Note: the PDK is modified. The flow below ran on ASAP7 with modified .lib files, in which the cells' delays, pin capacitances and power were randomly rescaled. The results are therefore not those of the original ASAP7. The other PDK files (.lef, .gds, wire RC) are unchanged.

===== src/rtl/sysram_portb_arbiter.sv =====
// Port B arbiter for the CPU system data RAM: PXIe write, UART write and C2H read.
// Priority build option: define SYSRAM_ARB_RR_EN for round-robin, otherwise fixed C2H > PXIE > UART.
module sysram_portb_arbiter #(
    parameter int ADDR_W = 16,
    parameter int DATA_W = 32,
    parameter int RD_LAT = 2
) (
    input  logic              I_clk,
    input  logic              I_rst,
    input  logic              I_pxie_wr_req,
    input  logic [ADDR_W-1:0] I_pxie_wr_addr,
    input  logic [DATA_W-1:0] I_pxie_wr_data,
    output logic              O_pxie_wr_ack,
    input  logic              I_uart_wr_req,
    input  logic [ADDR_W-1:0] I_uart_wr_addr,
    input  logic [DATA_W-1:0] I_uart_wr_data,
    output logic              O_uart_wr_ack,
    input  logic              I_c2h_rd_req,
    input  logic [ADDR_W-1:0] I_c2h_rd_addr,
    output logic              O_c2h_rd_ack,
    output logic [DATA_W-1:0] O_c2h_rd_data,
    output logic              O_c2h_rd_vld,
    output logic [ADDR_W-1:0] O_ram_addr,
    output logic [DATA_W-1:0] O_ram_din,
    output logic [3:0]        O_ram_wen,
    input  logic [DATA_W-1:0] I_ram_dout,
    output logic [2:0]        O_grant,
    output logic [15:0]       O_conflict_cnt
);
    // Requester vectors are ordered {UART, PXIE, C2H}.
    logic [2:0]        req;
    logic [2:0]        elig;
    logic [2:0]        gnt;
    logic [2:0]        ack_q, ack_d;
    logic [ADDR_W-1:0] addr_q, addr_d;
    logic [DATA_W-1:0] din_q, din_d;
    logic [3:0]        wen_q, wen_d;
    logic [2:0]        grant_q, grant_d;
    logic [RD_LAT:0]   rd_pipe_q, rd_pipe_d;
    logic              rd_vld_q, rd_vld_d;
    logic [DATA_W-1:0] rd_data_q, rd_data_d;
    logic [15:0]       cnt_q, cnt_d;
    logic              contended;

    assign req  = {I_uart_wr_req, I_pxie_wr_req, I_c2h_rd_req};
    // A requester whose ack is high is still holding the req it was just served for.
    assign elig = req & ~ack_q;
    assign contended = (elig[0] & elig[1]) | (elig[0] & elig[2]) | (elig[1] & elig[2]);

`ifdef SYSRAM_ARB_RR_EN
    // ptr_q is the index searched first; it moves to the one after the last grant.
    logic [1:0] ptr_q, ptr_d;

    always_comb begin
        int idx;
        gnt   = 3'b000;
        ptr_d = ptr_q;
        for (int i = 0; i < 3; i++) begin
            idx = int'(ptr_q) + i;
            if (idx >= 3) idx = idx - 3;
            if (gnt == 3'b000 && elig[idx]) begin
                gnt[idx] = 1'b1;
                ptr_d    = (idx == 2) ? 2'd0 : 2'(idx + 1);
            end
        end
    end

    always_ff @(posedge I_clk or posedge I_rst) begin
        if (I_rst) ptr_q <= 2'd0;
        else       ptr_q <= ptr_d;
    end
`else
    always_comb begin
        gnt = 3'b000;
        if (elig[0])      gnt = 3'b001;
        else if (elig[1]) gnt = 3'b010;
        else if (elig[2]) gnt = 3'b100;
    end
`endif

    always_comb begin
        ack_d   = gnt;
        addr_d  = addr_q;
        din_d   = din_q;
        wen_d   = 4'h0;
        grant_d = grant_q;
        if (gnt[0]) begin
            addr_d = I_c2h_rd_addr;
        end else if (gnt[1]) begin
            addr_d = I_pxie_wr_addr;
            din_d  = I_pxie_wr_data;
            wen_d  = 4'hF;
        end else if (gnt[2]) begin
            addr_d = I_uart_wr_addr;
            din_d  = I_uart_wr_data;
            wen_d  = 4'hF;
        end
        if (gnt != 3'b000) grant_d = gnt;
    end

    // Read tag travels RD_LAT+1 stages so the capture lines up with RAM data valid.
    always_comb begin
        rd_pipe_d = {rd_pipe_q[RD_LAT-1:0], gnt[0]};
        rd_vld_d  = rd_pipe_q[RD_LAT];
        rd_data_d = rd_pipe_q[RD_LAT] ? I_ram_dout : rd_data_q;
        cnt_d     = cnt_q;
        if (contended && cnt_q != 16'hFFFF) cnt_d = cnt_q + 16'd1;
    end

    always_ff @(posedge I_clk or posedge I_rst) begin
        if (I_rst) begin
            ack_q     <= '0;
            addr_q    <= '0;
            din_q     <= '0;
            wen_q     <= '0;
            grant_q   <= '0;
            rd_pipe_q <= '0;
            rd_vld_q  <= 1'b0;
            rd_data_q <= '0;
            cnt_q     <= '0;
        end else begin
            ack_q     <= ack_d;
            addr_q    <= addr_d;
            din_q     <= din_d;
            wen_q     <= wen_d;
            grant_q   <= grant_d;
            rd_pipe_q <= rd_pipe_d;
            rd_vld_q  <= rd_vld_d;
            rd_data_q <= rd_data_d;
            cnt_q     <= cnt_d;
        end
    end

    assign O_c2h_rd_ack   = ack_q[0];
    assign O_pxie_wr_ack  = ack_q[1];
    assign O_uart_wr_ack  = ack_q[2];
    assign O_ram_addr     = addr_q;
    assign O_ram_din      = din_q;
    assign O_ram_wen      = wen_q;
    assign O_grant        = grant_q;
    assign O_c2h_rd_vld   = rd_vld_q;
    assign O_c2h_rd_data  = rd_data_q;
    assign O_conflict_cnt = cnt_q;
endmodule


===== config.mk =====
export PLATFORM = asap7
export DESIGN_NAME = sysram_portb_arbiter
export DESIGN_NICKNAME = d
export VERILOG_FILES = /design/src/rtl/sysram_portb_arbiter.sv
export SDC_FILE = /design/constraint.sdc
export NUM_CORES = 1
export LEC_CHECK = 0
export ABC_AREA = 1
export BUFFER_PORTS_ARGS = -buffer_cell BUFx3_ASAP7_75t_R
export CAP_MARGIN = 20
export CORE_MARGIN = 0.75
export CORE_UTILIZATION = 50
export CORNER = TC
export DETAILED_ROUTE_END_ITERATION = 16
export PLACE_DENSITY = 0.81
export SLEW_MARGIN = 10
export SYNTH_ARGS = -nofsm -noshare
export SYNTH_HDL_FRONTEND = slang
export SYNTH_SLANG_ARGS = --single-unit
export TC_NLDM_LIB_FILES = /design/modified/asap7sc7p5t_AO_RVT_TT_nldm_211120.lib /design/modified/asap7sc7p5t_INVBUF_RVT_TT_nldm_220122.lib /design/modified/asap7sc7p5t_OA_RVT_TT_nldm_211120.lib /design/modified/asap7sc7p5t_SIMPLE_RVT_TT_nldm_211120.lib /design/modified/asap7sc7p5t_SEQ_RVT_TT_nldm_220123.lib

===== constraint.sdc =====
# times in ps, capacitances in fF
create_clock -name I_clk -period 223 [get_ports I_clk]
set_input_delay 22.3 -clock I_clk [delete_from_list [all_inputs] [get_ports I_clk]]
set_output_delay 22.3 -clock I_clk [all_outputs]
set_load 2 [all_outputs]

===== asap7_excerpts/config.mk =====
# Some lines of asap7/config.mk
# The design's config.mk overrides what is set with ?=.
export DONT_USE_CELLS          = *x1p*_ASAP7* *xp*_ASAP7*
export DONT_USE_CELLS          += SDF* ICG*
export IO_PLACER_H             ?= M4
export IO_PLACER_V             ?= M5
export MIN_ROUTING_LAYER       ?= M2
export MIN_CLK_ROUTING_LAYER   ?= M4
export MAX_ROUTING_LAYER       ?= M7

===== asap7_excerpts/tech.lef =====
# Some lines of asap7/lef/asap7_tech_1x_201209.lef
LAYER M1
  TYPE ROUTING ;
  DIRECTION VERTICAL ;
  PITCH 0.036 ;
  WIDTH 0.018 ;
END M1
LAYER M2
  TYPE ROUTING ;
  DIRECTION HORIZONTAL ;
  WIDTH 0.018 ;
  PITCH 0.045 0.036 ;
END M2
LAYER M3
  TYPE ROUTING ;
  DIRECTION VERTICAL ;
  PITCH 0.036 ;
  WIDTH 0.018 ;
END M3
LAYER M4
  TYPE ROUTING ;
  DIRECTION HORIZONTAL ;
  PITCH 0.048 ;
  WIDTH 0.024 ;
END M4
LAYER M5
  TYPE ROUTING ;
  DIRECTION VERTICAL ;
  PITCH 0.048 ;
  WIDTH 0.024 ;
END M5
LAYER M6
  TYPE ROUTING ;
  DIRECTION HORIZONTAL ;
  PITCH 0.064 ;
  WIDTH 0.032 ;
END M6
LAYER M7
  TYPE ROUTING ;
  DIRECTION VERTICAL ;
  PITCH 0.064 ;
  WIDTH 0.032 ;
  TYPE ROUTING ;
  DIRECTION VERTICAL ;
END M7
# Some lines of asap7/lef/asap7sc7p5t_28_R_1x_220121a.lef
SITE asap7sc7p5t
  CLASS CORE ;
  SIZE 0.054 BY 0.270 ;
END asap7sc7p5t

===== asap7_excerpts/setRC.tcl =====
# Some lines of asap7/setRC.tcl
# kohm/um and fF/um, for estimates until the routed wires are extracted.
set_layer_rc -layer M2 -resistance 4.62311E-02 -capacitance 1.84542E-01
set_layer_rc -layer M3 -resistance 3.63251E-02 -capacitance 1.53955E-01
set_layer_rc -layer M4 -resistance 2.03083E-02 -capacitance 1.89434E-01
set_layer_rc -layer M5 -resistance 1.93005E-02 -capacitance 1.71593E-01
set_layer_rc -layer M6 -resistance 1.18619E-02 -capacitance 1.76146E-01
set_layer_rc -layer M7 -resistance 1.25311E-02 -capacitance 1.47030E-01
set_wire_rc -signal -resistance 3.23151E-02 -capacitance 1.73323E-01
set_wire_rc -clock -resistance 5.13971E-02 -capacitance 1.44549E-01

===== asap7_excerpts/modified/cells.lib =====
/* modified .lib: these are not the original PDK's values */
/* Excerpt of the modified library that the flow read. Cells: for some kinds of gate, the type with
   the most instances after synthesis. Some cells of the worst setup path after synthesis are
   included. Some of that path's arcs have their delay table, with only the index points near the
   path's slews and loads. Of an arc's conditions, only those that set its delay on the path are
   kept. Further tables are examples, with their first few index points only. Units and nominal
   conditions, the same in each file, are given once. Everything else is left out. */
/* /design/modified/asap7sc7p5t_AO_RVT_TT_nldm_211120.lib (modified) */
library (asap7sc7p5t_AO_RVT_TT_nldm_211120) {
  delay_model : table_lookup;
  capacitive_load_unit (1,ff);
  leakage_power_unit : "1pW";
  time_unit : "1ps";
  voltage_unit : "1V";
  input_threshold_pct_fall : 50;
  input_threshold_pct_rise : 50;
  nom_voltage : 0.7;
  output_threshold_pct_fall : 50;
  output_threshold_pct_rise : 50;
  slew_lower_threshold_pct_fall : 10;
  slew_lower_threshold_pct_rise : 10;
  slew_upper_threshold_pct_fall : 90;
  slew_upper_threshold_pct_rise : 90;
  lu_table_template (delay_template_7x7_x1) {
    variable_1 : input_net_transition;
    variable_2 : total_output_net_capacitance;
  }
  power_lut_template (power_template_7x7_x1) {
    variable_1 : input_transition_time;
    variable_2 : total_output_net_capacitance;
  }
  cell (AO21x1_ASAP7_75t_R) {
    area : 0.08748;
    leakage_power () {
      value : 123.76;
    }
    pin (Y) {
      direction : output;
      function : "(A1 * A2) + (B)";
      timing () {
        related_pin : "A1";
        timing_sense : positive_unate;
        timing_type : combinational;
        cell_rise (delay_template_7x7_x1) {
          index_1 ("5, 10, 20");
          index_2 ("0.72, 1.44, 2.88");
          values ( \
            "9.92881, 11.8776, 15.4187", \
            "10.5886, 12.5364, 16.0743", \
            "11.8004, 13.7503, 17.2954" \
          );
        }
      }
      internal_power () {
        related_pin : "B";
        when : "(!A1 * !A2)";
        rise_power (power_template_7x7_x1) {
          index_1 ("5, 10");
          index_2 ("0.72, 1.44");
          values ( \
            "0.0950077, 0.0988184", \
            "0.0910973, 0.0946928" \
          );
        }
      }
    }
    pin (A1) {
      direction : input;
      capacitance : 0.4337;
      rise_capacitance : 0.4337;
      fall_capacitance : 0.427034;
    }
    pin (A2) {
      direction : input;
      capacitance : 0.444616;
      rise_capacitance : 0.444616;
      fall_capacitance : 0.444296;
    }
    pin (B) {
      direction : input;
      capacitance : 0.445175;
      rise_capacitance : 0.440318;
      fall_capacitance : 0.445175;
    }
  }
}
/* /design/modified/asap7sc7p5t_INVBUF_RVT_TT_nldm_220122.lib (modified) */
library (asap7sc7p5t_INVBUF_RVT_TT_nldm_211120) {
  lu_table_template (delay_template_7x7_x1) {
    variable_1 : input_net_transition;
    variable_2 : total_output_net_capacitance;
  }
  power_lut_template (power_template_7x7_x1) {
    variable_1 : input_transition_time;
    variable_2 : total_output_net_capacitance;
  }
  cell (BUFx2_ASAP7_75t_R) {
    area : 0.0729;
    leakage_power () {
      value : 238.745;
    }
    pin (Y) {
      direction : output;
      function : "A";
    }
    pin (A) {
      direction : input;
      capacitance : 0.411395;
      rise_capacitance : 0.411395;
      fall_capacitance : 0.411357;
    }
  }
  cell (BUFx6f_ASAP7_75t_R) {
    area : 0.1458;
    pin (Y) {
      direction : output;
      function : "A";
      timing () {
        related_pin : "A";
        timing_sense : positive_unate;
        timing_type : combinational;
        cell_fall (delay_template_7x7_x1) {
          index_1 ("5, 10");
          index_2 ("5.76, 11.52");
          values ( \
            "15.0266, 18.1472", \
            "16.547, 19.674" \
          );
        }
      }
    }
    pin (A) {
      direction : input;
      capacitance : 0.92621;
      rise_capacitance : 0.925301;
      fall_capacitance : 0.92621;
    }
  }
  cell (INVx1_ASAP7_75t_R) {
    area : 0.04374;
    leakage_power () {
      value : 79.2961;
    }
    pin (Y) {
      direction : output;
      function : "!A";
      internal_power () {
        related_pin : "A";
        rise_power (power_template_7x7_x1) {
          index_1 ("5, 10, 20");
          index_2 ("0.72, 1.44, 2.88");
          values ( \
            "0.0802402, 0.0823396, 0.083758", \
            "0.0767164, 0.0786971, 0.0793036", \
            "0.0754809, 0.0767329, 0.0792218" \
          );
        }
      }
    }
    pin (A) {
      direction : input;
      capacitance : 0.51454;
      rise_capacitance : 0.51454;
      fall_capacitance : 0.514307;
    }
  }
  cell (INVx3_ASAP7_75t_R) {
    area : 0.0729;
    pin (Y) {
      direction : output;
      function : "!A";
      timing () {
        related_pin : "A";
        timing_sense : negative_unate;
        timing_type : combinational;
        cell_fall (delay_template_7x7_x1) {
          index_1 ("10, 20, 40, 80");
          index_2 ("1.44, 2.88, 5.76, 11.52");
          values ( \
            "3.79407, 4.92392, 6.77532, 10.491", \
            "4.94778, 6.4828, 8.83248, 12.6501", \
            "6.43194, 8.56804, 11.7942, 16.6135", \
            "8.30573, 11.2836, 15.7712, 22.4348" \
          );
        }
      }
    }
    pin (A) {
      direction : input;
      capacitance : 1.46649;
      rise_capacitance : 1.46556;
      fall_capacitance : 1.46649;
    }
  }
}
/* /design/modified/asap7sc7p5t_OA_RVT_TT_nldm_211120.lib (modified) */
library (asap7sc7p5t_OA_RVT_TT_nldm_211120) {
  lu_table_template (delay_template_7x7_x1) {
    variable_1 : input_net_transition;
    variable_2 : total_output_net_capacitance;
  }
  cell (OAI21x1_ASAP7_75t_R) {
    area : 0.11664;
    leakage_power () {
      value : 133.081;
    }
    pin (Y) {
      direction : output;
      function : "(!A1 * !A2) + (!B)";
      timing () {
        related_pin : "A2";
        timing_sense : negative_unate;
        timing_type : combinational;
        cell_rise (delay_template_7x7_x1) {
          index_1 ("5, 10, 20");
          index_2 ("0.72, 1.44");
          values ( \
            "5.06278, 6.45247", \
            "5.72854, 7.1221", \
            "6.93757, 8.43226" \
          );
        }
      }
      timing () {
        related_pin : "B";
        timing_sense : negative_unate;
        timing_type : combinational;
        when : "(!A1 * A2)";
        cell_rise (delay_template_7x7_x1) {
          index_1 ("10, 20");
          index_2 ("5.76, 11.52");
          values ( \
            "8.80824, 14.4846", \
            "10.6525, 16.3256" \
          );
        }
      }
    }
    pin (A1) {
      direction : input;
      capacitance : 1.1124;
      rise_capacitance : 1.1124;
      fall_capacitance : 1.09705;
    }
    pin (A2) {
      direction : input;
      capacitance : 0.952497;
      rise_capacitance : 0.952497;
      fall_capacitance : 0.952422;
    }
    pin (B) {
      direction : input;
      capacitance : 1.25069;
      rise_capacitance : 1.24855;
      fall_capacitance : 1.25069;
    }
  }
}
/* /design/modified/asap7sc7p5t_SIMPLE_RVT_TT_nldm_211120.lib (modified) */
library (asap7sc7p5t_SIMPLE_RVT_TT_nldm_211120) {
  lu_table_template (delay_template_7x7_x1) {
    variable_1 : input_net_transition;
    variable_2 : total_output_net_capacitance;
  }
  cell (AND3x1_ASAP7_75t_R) {
    area : 0.08748;
    leakage_power () {
      value : 191.444;
    }
    pin (Y) {
      direction : output;
      function : "(A * B * C)";
      timing () {
        related_pin : "A";
        timing_sense : positive_unate;
        timing_type : combinational;
        cell_rise (delay_template_7x7_x1) {
          index_1 ("5, 10");
          index_2 ("0.72, 1.44");
          values ( \
            "16.4274, 19.2642", \
            "17.3993, 20.2715" \
          );
        }
      }
    }
    pin (A) {
      direction : input;
      capacitance : 0.631038;
      rise_capacitance : 0.630339;
      fall_capacitance : 0.631038;
    }
    pin (B) {
      direction : input;
      capacitance : 0.591726;
      rise_capacitance : 0.591726;
      fall_capacitance : 0.578978;
    }
    pin (C) {
      direction : input;
      capacitance : 0.59095;
      rise_capacitance : 0.59095;
      fall_capacitance : 0.577026;
    }
  }
  cell (NAND2x1_ASAP7_75t_R) {
    area : 0.08748;
    leakage_power () {
      value : 183.383;
    }
    pin (Y) {
      direction : output;
      function : "(!A) + (!B)";
      timing () {
        related_pin : "A";
        timing_sense : negative_unate;
        timing_type : combinational;
        cell_fall (delay_template_7x7_x1) {
          index_1 ("10, 20");
          index_2 ("1.44, 2.88");
          values ( \
            "9.29951, 12.8418", \
            "11.1698, 14.9495" \
          );
        }
      }
    }
    pin (A) {
      direction : input;
      capacitance : 0.940674;
      rise_capacitance : 0.940674;
      fall_capacitance : 0.906272;
    }
    pin (B) {
      direction : input;
      capacitance : 0.940814;
      rise_capacitance : 0.939401;
      fall_capacitance : 0.940814;
    }
  }
  cell (NAND2x2_ASAP7_75t_R) {
    area : 0.1458;
    pin (Y) {
      direction : output;
      function : "(!A) + (!B)";
      timing () {
        related_pin : "A";
        timing_sense : negative_unate;
        timing_type : combinational;
        cell_rise (delay_template_7x7_x1) {
          index_1 ("10, 20, 40, 80");
          index_2 ("1.44, 2.88, 5.76, 11.52");
          values ( \
            "10.2013, 12.7468, 17.7565, 27.5176", \
            "13.2992, 15.8865, 20.8555, 30.6404", \
            "18.0118, 21.4909, 27.2732, 37.161", \
            "24.5675, 29.4791, 37.2694, 49.5697" \
          );
        }
      }
    }
    pin (A) {
      direction : input;
      capacitance : 1.82595;
      rise_capacitance : 1.82595;
      fall_capacitance : 1.75516;
    }
    pin (B) {
      direction : input;
      capacitance : 1.93754;
      rise_capacitance : 1.93623;
      fall_capacitance : 1.93754;
    }
  }
  cell (NOR2x1_ASAP7_75t_R) {
    area : 0.08748;
    leakage_power () {
      value : 161.664;
    }
    pin (Y) {
      direction : output;
      function : "(!A * !B)";
      timing () {
        related_pin : "A";
        timing_sense : negative_unate;
        timing_type : combinational;
        cell_rise (delay_template_7x7_x1) {
          index_1 ("5, 10, 20");
          index_2 ("0.72, 1.44, 2.88");
          values ( \
            "8.64141, 11.2537, 16.3999", \
            "10.0414, 12.6743, 17.8473", \
            "12.2642, 15.1939, 20.3946" \
          );
        }
      }
    }
    pin (A) {
      direction : input;
      capacitance : 1.02139;
      rise_capacitance : 0.983018;
      fall_capacitance : 1.02139;
    }
    pin (B) {
      direction : input;
      capacitance : 1.03752;
      rise_capacitance : 1.03752;
      fall_capacitance : 1.035;
    }
  }
  cell (TIEHIx1_ASAP7_75t_R) {
    area : 0.04374;
    leakage_power () {
      value : 0.876833;
    }
    pin (H) {
      direction : output;
      function : "1";
    }
  }
  cell (XOR2x2_ASAP7_75t_R) {
    area : 0.16038;
    leakage_power () {
      value : 433.124;
    }
    pin (Y) {
      direction : output;
      function : "(A * !B) + (!A * B)";
      timing () {
        related_pin : "A";
        timing_sense : positive_unate;
        timing_type : combinational;
        when : "!B";
        cell_rise (delay_template_7x7_x1) {
          index_1 ("5, 10");
          index_2 ("1.44, 2.88, 5.76");
          values ( \
            "20.1577, 23.5763, 29.4353", \
            "21.2133, 24.6296, 30.4885" \
          );
        }
      }
    }
    pin (A) {
      direction : input;
      capacitance : 0.699836;
      rise_capacitance : 0.637752;
      fall_capacitance : 0.699836;
    }
    pin (B) {
      direction : input;
      capacitance : 0.738744;
      rise_capacitance : 0.738744;
      fall_capacitance : 0.732896;
    }
  }
}
/* /design/modified/asap7sc7p5t_SEQ_RVT_TT_nldm_220123.lib (modified) */
library (asap7sc7p5t_SEQ_RVT_TT_nldm_220123) {
  lu_table_template (delay_template_7x7) {
    variable_1 : input_net_transition;
    variable_2 : total_output_net_capacitance;
  }
  power_lut_template (passive_power_template_7x1) {
    variable_1 : input_transition_time;
  }
  cell (DFFASRHQNx1_ASAP7_75t_R) {
    area : 0.37908;
    leakage_power () {
      value : 510.742;
    }
    pin (QN) {
      direction : output;
      function : "IQN";
      timing () {
        related_pin : "CLK";
        timing_sense : non_unate;
        timing_type : rising_edge;
        cell_fall (delay_template_7x7) {
          index_1 ("5, 10, 20");
          index_2 ("2.88, 5.76");
          values ( \
            "51.7564, 62.0969", \
            "53.088, 63.4284", \
            "55.6758, 66.018" \
          );
        }
      }
    }
    pin (CLK) {
      direction : input;
      capacitance : 0.370319;
      rise_capacitance : 0.370319;
      fall_capacitance : 0.368877;
      internal_power () {
        when : "(!D * !RESETN * !SETN * !QN)";
        rise_power (passive_power_template_7x1) {
          index_1 ("5, 10");
          values ( \
            "0.221622, 0.21921" \
          );
        }
      }
    }
    pin (D) {
      direction : input;
      capacitance : 0.449343;
      rise_capacitance : 0.449343;
      fall_capacitance : 0.447004;
    }
    pin (RESETN) {
      direction : input;
      capacitance : 0.591832;
      rise_capacitance : 0.591832;
      fall_capacitance : 0.589859;
    }
    pin (SETN) {
      direction : input;
      capacitance : 0.86356;
      rise_capacitance : 0.861792;
      fall_capacitance : 0.86356;
    }
    ff (IQN,IQNN) {
      clear : "!SETN";
      clocked_on : "CLK";
      next_state : "!D";
      preset : "!RESETN";
    }
  }
}

The following results are with the modified .lib, not the original.
Use of the excerpt's cells after synthesis:

Instances and area
* AO21x1: count 117, area of all instances 10.235 um^2
* INVx1: count 114, area of all instances 4.986 um^2
* DFFASRHQNx1: count 106, area of all instances 40.182 um^2
* AND3x1: count 44, area of all instances 3.849 um^2
* NOR2x1: count 44, area of all instances 3.849 um^2
* OAI21x1: count 26, area of all instances 3.033 um^2
* BUFx2: count 26, area of all instances 1.895 um^2
* NAND2x1: count 10, area of all instances 0.875 um^2
* NAND2x2: count 6, area of all instances 0.875 um^2
* BUFx6f: count 5, area of all instances 0.729 um^2
* XOR2x2: count 2, area of all instances 0.321 um^2
* INVx3: count 2, area of all instances 0.146 um^2
* TIEHIx1: count 1, area of all instances 0.044 um^2
* types not in the excerpt (18): count 109, area of all instances 12.495 um^2
* total: count 612, area of all instances 83.514 um^2

Slew, load and delay along the worst setup path after synthesis:

OpenSTA, ideal clock, no wires.

* path type: register to register
* launch clock arrival: 0.0 ps

Arc by arc
* DFFASRHQNx1: timing arc CLK -> QN, edge in and out rise -> fall, input transition 0.0 ps, fanout 6, load 3.84 fF, arc delay 53.9 ps
* NAND2x2: timing arc A -> Y, edge in and out fall -> rise, input transition 34.1 ps, fanout 9, load 6.00 fF, arc delay 25.8 ps
* INVx3: timing arc A -> Y, edge in and out rise -> fall, input transition 31.6 ps, fanout 8, load 6.47 fF, arc delay 11.1 ps
* NAND2x2: timing arc A -> Y, edge in and out fall -> rise, input transition 12.7 ps, fanout 3, load 2.43 fF, arc delay 12.8 ps
* NAND2x1: timing arc A -> Y, edge in and out rise -> fall, input transition 15.4 ps, fanout 2, load 2.48 fF, arc delay 13.0 ps
* OAI21x1: timing arc B -> Y, edge in and out fall -> rise, input transition 16.8 ps, fanout 8, load 8.78 fF, arc delay 13.0 ps
* INVx3: timing arc A -> Y, edge in and out rise -> fall, input transition 40.1 ps, fanout 2, load 2.73 fF, arc delay 8.3 ps
* BUFx6f: timing arc A -> Y, edge in and out fall -> fall, input transition 9.0 ps, fanout 10, load 9.52 fF, arc delay 18.3 ps
* OAI21x1: timing arc A2 -> Y, edge in and out fall -> rise, input transition 12.8 ps, fanout 1, load 0.45 fF, arc delay 5.5 ps

* arrival time: 161.7 ps
* data required time: 208.5 ps
* setup slack: 46.8 ps

The following results are with the modified .lib, not the original.
==> results_dict.tcl <==
set metrics [dict create \
    ys_ff_latch 106 \
    seq_area_frac_synth_pct 48.11 \
    clkTransAtPathRegs_ps 24 \
    worstSetupPathType "reg -> reg" \
    min_period_over_period_pct 94.43 \
    grt_pass1_wl_um 3510 \
    tightestPinTransition_ps 120.6 \
    path_cells "NAND2x2, INVx3, NOR2x2, BUFx3, AO22x1, BUFx2, OA22x2, BUFx2" \
    hold_class "in -> reg" \
    wl_m2_um 696 \
    finalSetupViolations 0 \
    wl_m4_um 327 \
    peakVddDrop_uv 4199 \
    synth_warnings 1 \
    clk_path_buf_depth 2 \
    syn_to_final_growth_pct 51.94 \
    finalHoldViolations 0 \
    synth_cell_type_count 31 \
    fin_crit_ps 210.6 \
    avgSynthCellArea_um2 0.1365 \
    worstSetupEndpointType "register" \
    final_common_cell "BUFx3" \
    finalMaxSlewViolations 0 \
    tns_ps 0 \
    r2r_start "rd_pipe_q[0]" \
    power_density_nw_per_um2 12650 \
    min-delay-start "I_c2h_rd_addr[2]" \
    final_antenna_net_count 0 \
    drtIter0Drc 195 \
    rsz0062_at_grt "no" \
    critPathLaunchType "register" \
    dr.pass1.iters 4 \
    ctsRootBufferMaster "BUFx4" \
    max_slew_margin_pct 62.30 \
    synth-compound-area-share_pct 22.24 \
    via_per_inst 6.130 \
    routed_wirelength_um 2243 \
    design_power_total_mw 1.605 \
    grt_pass1_vias 7154 \
    async_flop_share_pct 100.0 \
    insertion_delay_ps 52 \
    drive_gt1_share_pct 48.29 \
    synth_xor_area_share_pct 0.7856 \
    rows 47 \
    synth_adder_area_share_pct 0 \
    antenna_cells 0 \
    reg2reg_slack_ps 12 \
    track_usage_pct 13.16 \
    boundaryPins 256 \
    fmax_mhz 4749 \
    cap_violations 0 \
    dp_hpwl_um 1482 \
    numCtsBuffers 9 \
    grt_max_degree 66 \
    vias 7570 \
    skew_ps 3.691 \
    gp_congestion 0.6023 \
    die_y_um 14.42 \
    cts_setup_buffers 0 \
    die_area_um2 208.0 \
    crit_start "rd_pipe_q[0]" \
    status "complete, no violations" \
    die-width_um 14.42 \
    synth_comb_area_leader "compound AO/OA/AOI/OAI gates" \
    start_util_pct 50.99 \
    nNetsFinal 1285 \
    layout_common_cells "BUFx3 (262), BUFx2 (184), AO21x1 (117)" \
    crit_fanout 18 \
    critPathSlowestCell "DFFASRHQNx1" \
    slowest_delay_ps 65 \
    dr_wl_m3_um 1113 \
    htreeDepth 3 \
    overflow 0 \
    crit_top_cell "BUFx2" \
    p_leak_nw 157.0 \
    netlist_area_um2 83.51 \
    ys.flop_type "DFFASRHQNx1" \
    yosys.area_share.simple_pct 17.74 \
    clock-sinks 106 \
    portBuffers 255 \
    cts_tree "done" \
    core_area_um2 163.8 \
    worstPathRequired_ps 262 \
    synth_cells 612 \
    critical_path_arrival_ps 250 \
    wl_per_cell_um 1.816 \
    drc_errors 0 \
]
## cells by family (layout without fill, tap and decap cells)
| logic type | Yosys count | after routing |
|---|---|---|
| other cells | 1 | 106 |
| simple gates | 156 | 156 |
| buf+inv | 162 | 586 |
| xor+xnor | 4 | 4 |
| flops | 106 | 106 |
| compound gates | 183 | 183 |
## what timing repair did
action | in CTS | in global routing
endpoints found under the setup margin | 0 | 27
gates resized for setup | 0 | 1
hold endpoints to repair | 130 | 5
hold buffers | 179 | 5
## cell usage after synthesis, types with 4 or more instances
library cell / instances / area (µm²)
AND2x2: 37 / 3.237
AND3x1: 44 / 3.849
AO21x1: 117 / 10.24
AO22x1: 12 / 1.575
AO32x1: 4 / 0.4666
BUFx2: 26 / 1.895
BUFx3: 6 / 0.5249
BUFx4f: 4 / 0.4666
BUFx6f: 5 / 0.7290
DFFASRHQNx1: 106 / 40.18
INVx1: 114 / 4.986
INVx2: 4 / 0.2333
NAND2x1: 10 / 0.8748
NAND2x2: 6 / 0.8748
NOR2x1: 44 / 3.849
NOR2x2: 7 / 1.021
OA21x2: 4 / 0.4082
OA22x2: 16 / 2.333
OAI21x1: 26 / 3.033
## power breakdown
group	internal [mW]	switching, mW	total (mW)
combinational	0.315	0.340	0.655
sequential	0.495	0.0900	0.585
clock	0.194	0.171	0.365
total	1.00	0.601	1.60
## layout make-up
type,instances,area [µm²]
sequential,106,40.18
multi-input combinational,343,34.04
fill,761,36.89
timing repair buffer,450,36.92
clock buffer,13,2.668
tie,106,4.636
clock inverter,3,0.3062
inverter,120,5.395
tap,94,2.741
## critical path, delay by kind of cell (launching register included)
kind | cells | cell delay, ps
AOI/OAI and AO/OA | 2 | 26
and+or+nand+nor | 2 | 37
buffers and inverters | 4 | 64
DFF | 1 | 65
## path summary, 6_finish.rpt
check                                    end  depth (start not counted)
setup / recovery               O_ram_addr[1]                          8
hold / removal                 O_ram_addr[2]                          4
min in group asynchronous  O_c2h_rd_data[26]                          3
max in group asynchronous  O_c2h_rd_data[12]                          4
hold reg to reg                 rd_pipe_q[2]                          1
setup reg to reg               O_ram_addr[1]                          8
## per-stage QoR
stage / setup slack, ps / utilization, % / instances / hold slack, ps / area [µm²]
6_report: 12.42 / 77.48 / 1235 / 3.042 / 126.9
5_1_grt: 7.180 / 77.48 / 1235 / 0.03175 / 126.9
4_1_cts: 10.94 / 77.25 / 1230 / 0.6990 / 126.5
3_5_place_dp: 27.00 / 67.46 / 1035 / 33.09 / 110.5
3_3_place_gp: 31.63 / 67.46 / 1035 / 33.27 / 110.5
2_1_floorplan: 46.81 / - / 717 / 24.23 / 88.11
## state kept, by name (all words and copies together) (netlist names)
signal	flops
O_conflict_cnt	16
O_c2h_rd_vld	1
O_ram_din	32
O_ram_wen	1
O_grant	3
O_c2h_rd_data	32
rd_pipe_q	3
ack_q	2
O_ram_addr	16
## metal layers
metal	vias to the layer above	part of all wire [%]	track usage, %
M1	2889	-	-
M2	3927	31	26.48
M3	631	50	27.38
M4	123	15	6.220
M5	0	4.7	4.413
M6	0	0	0
M7	-	0	0
Note: power is estimated with default switching activity, not from simulation.
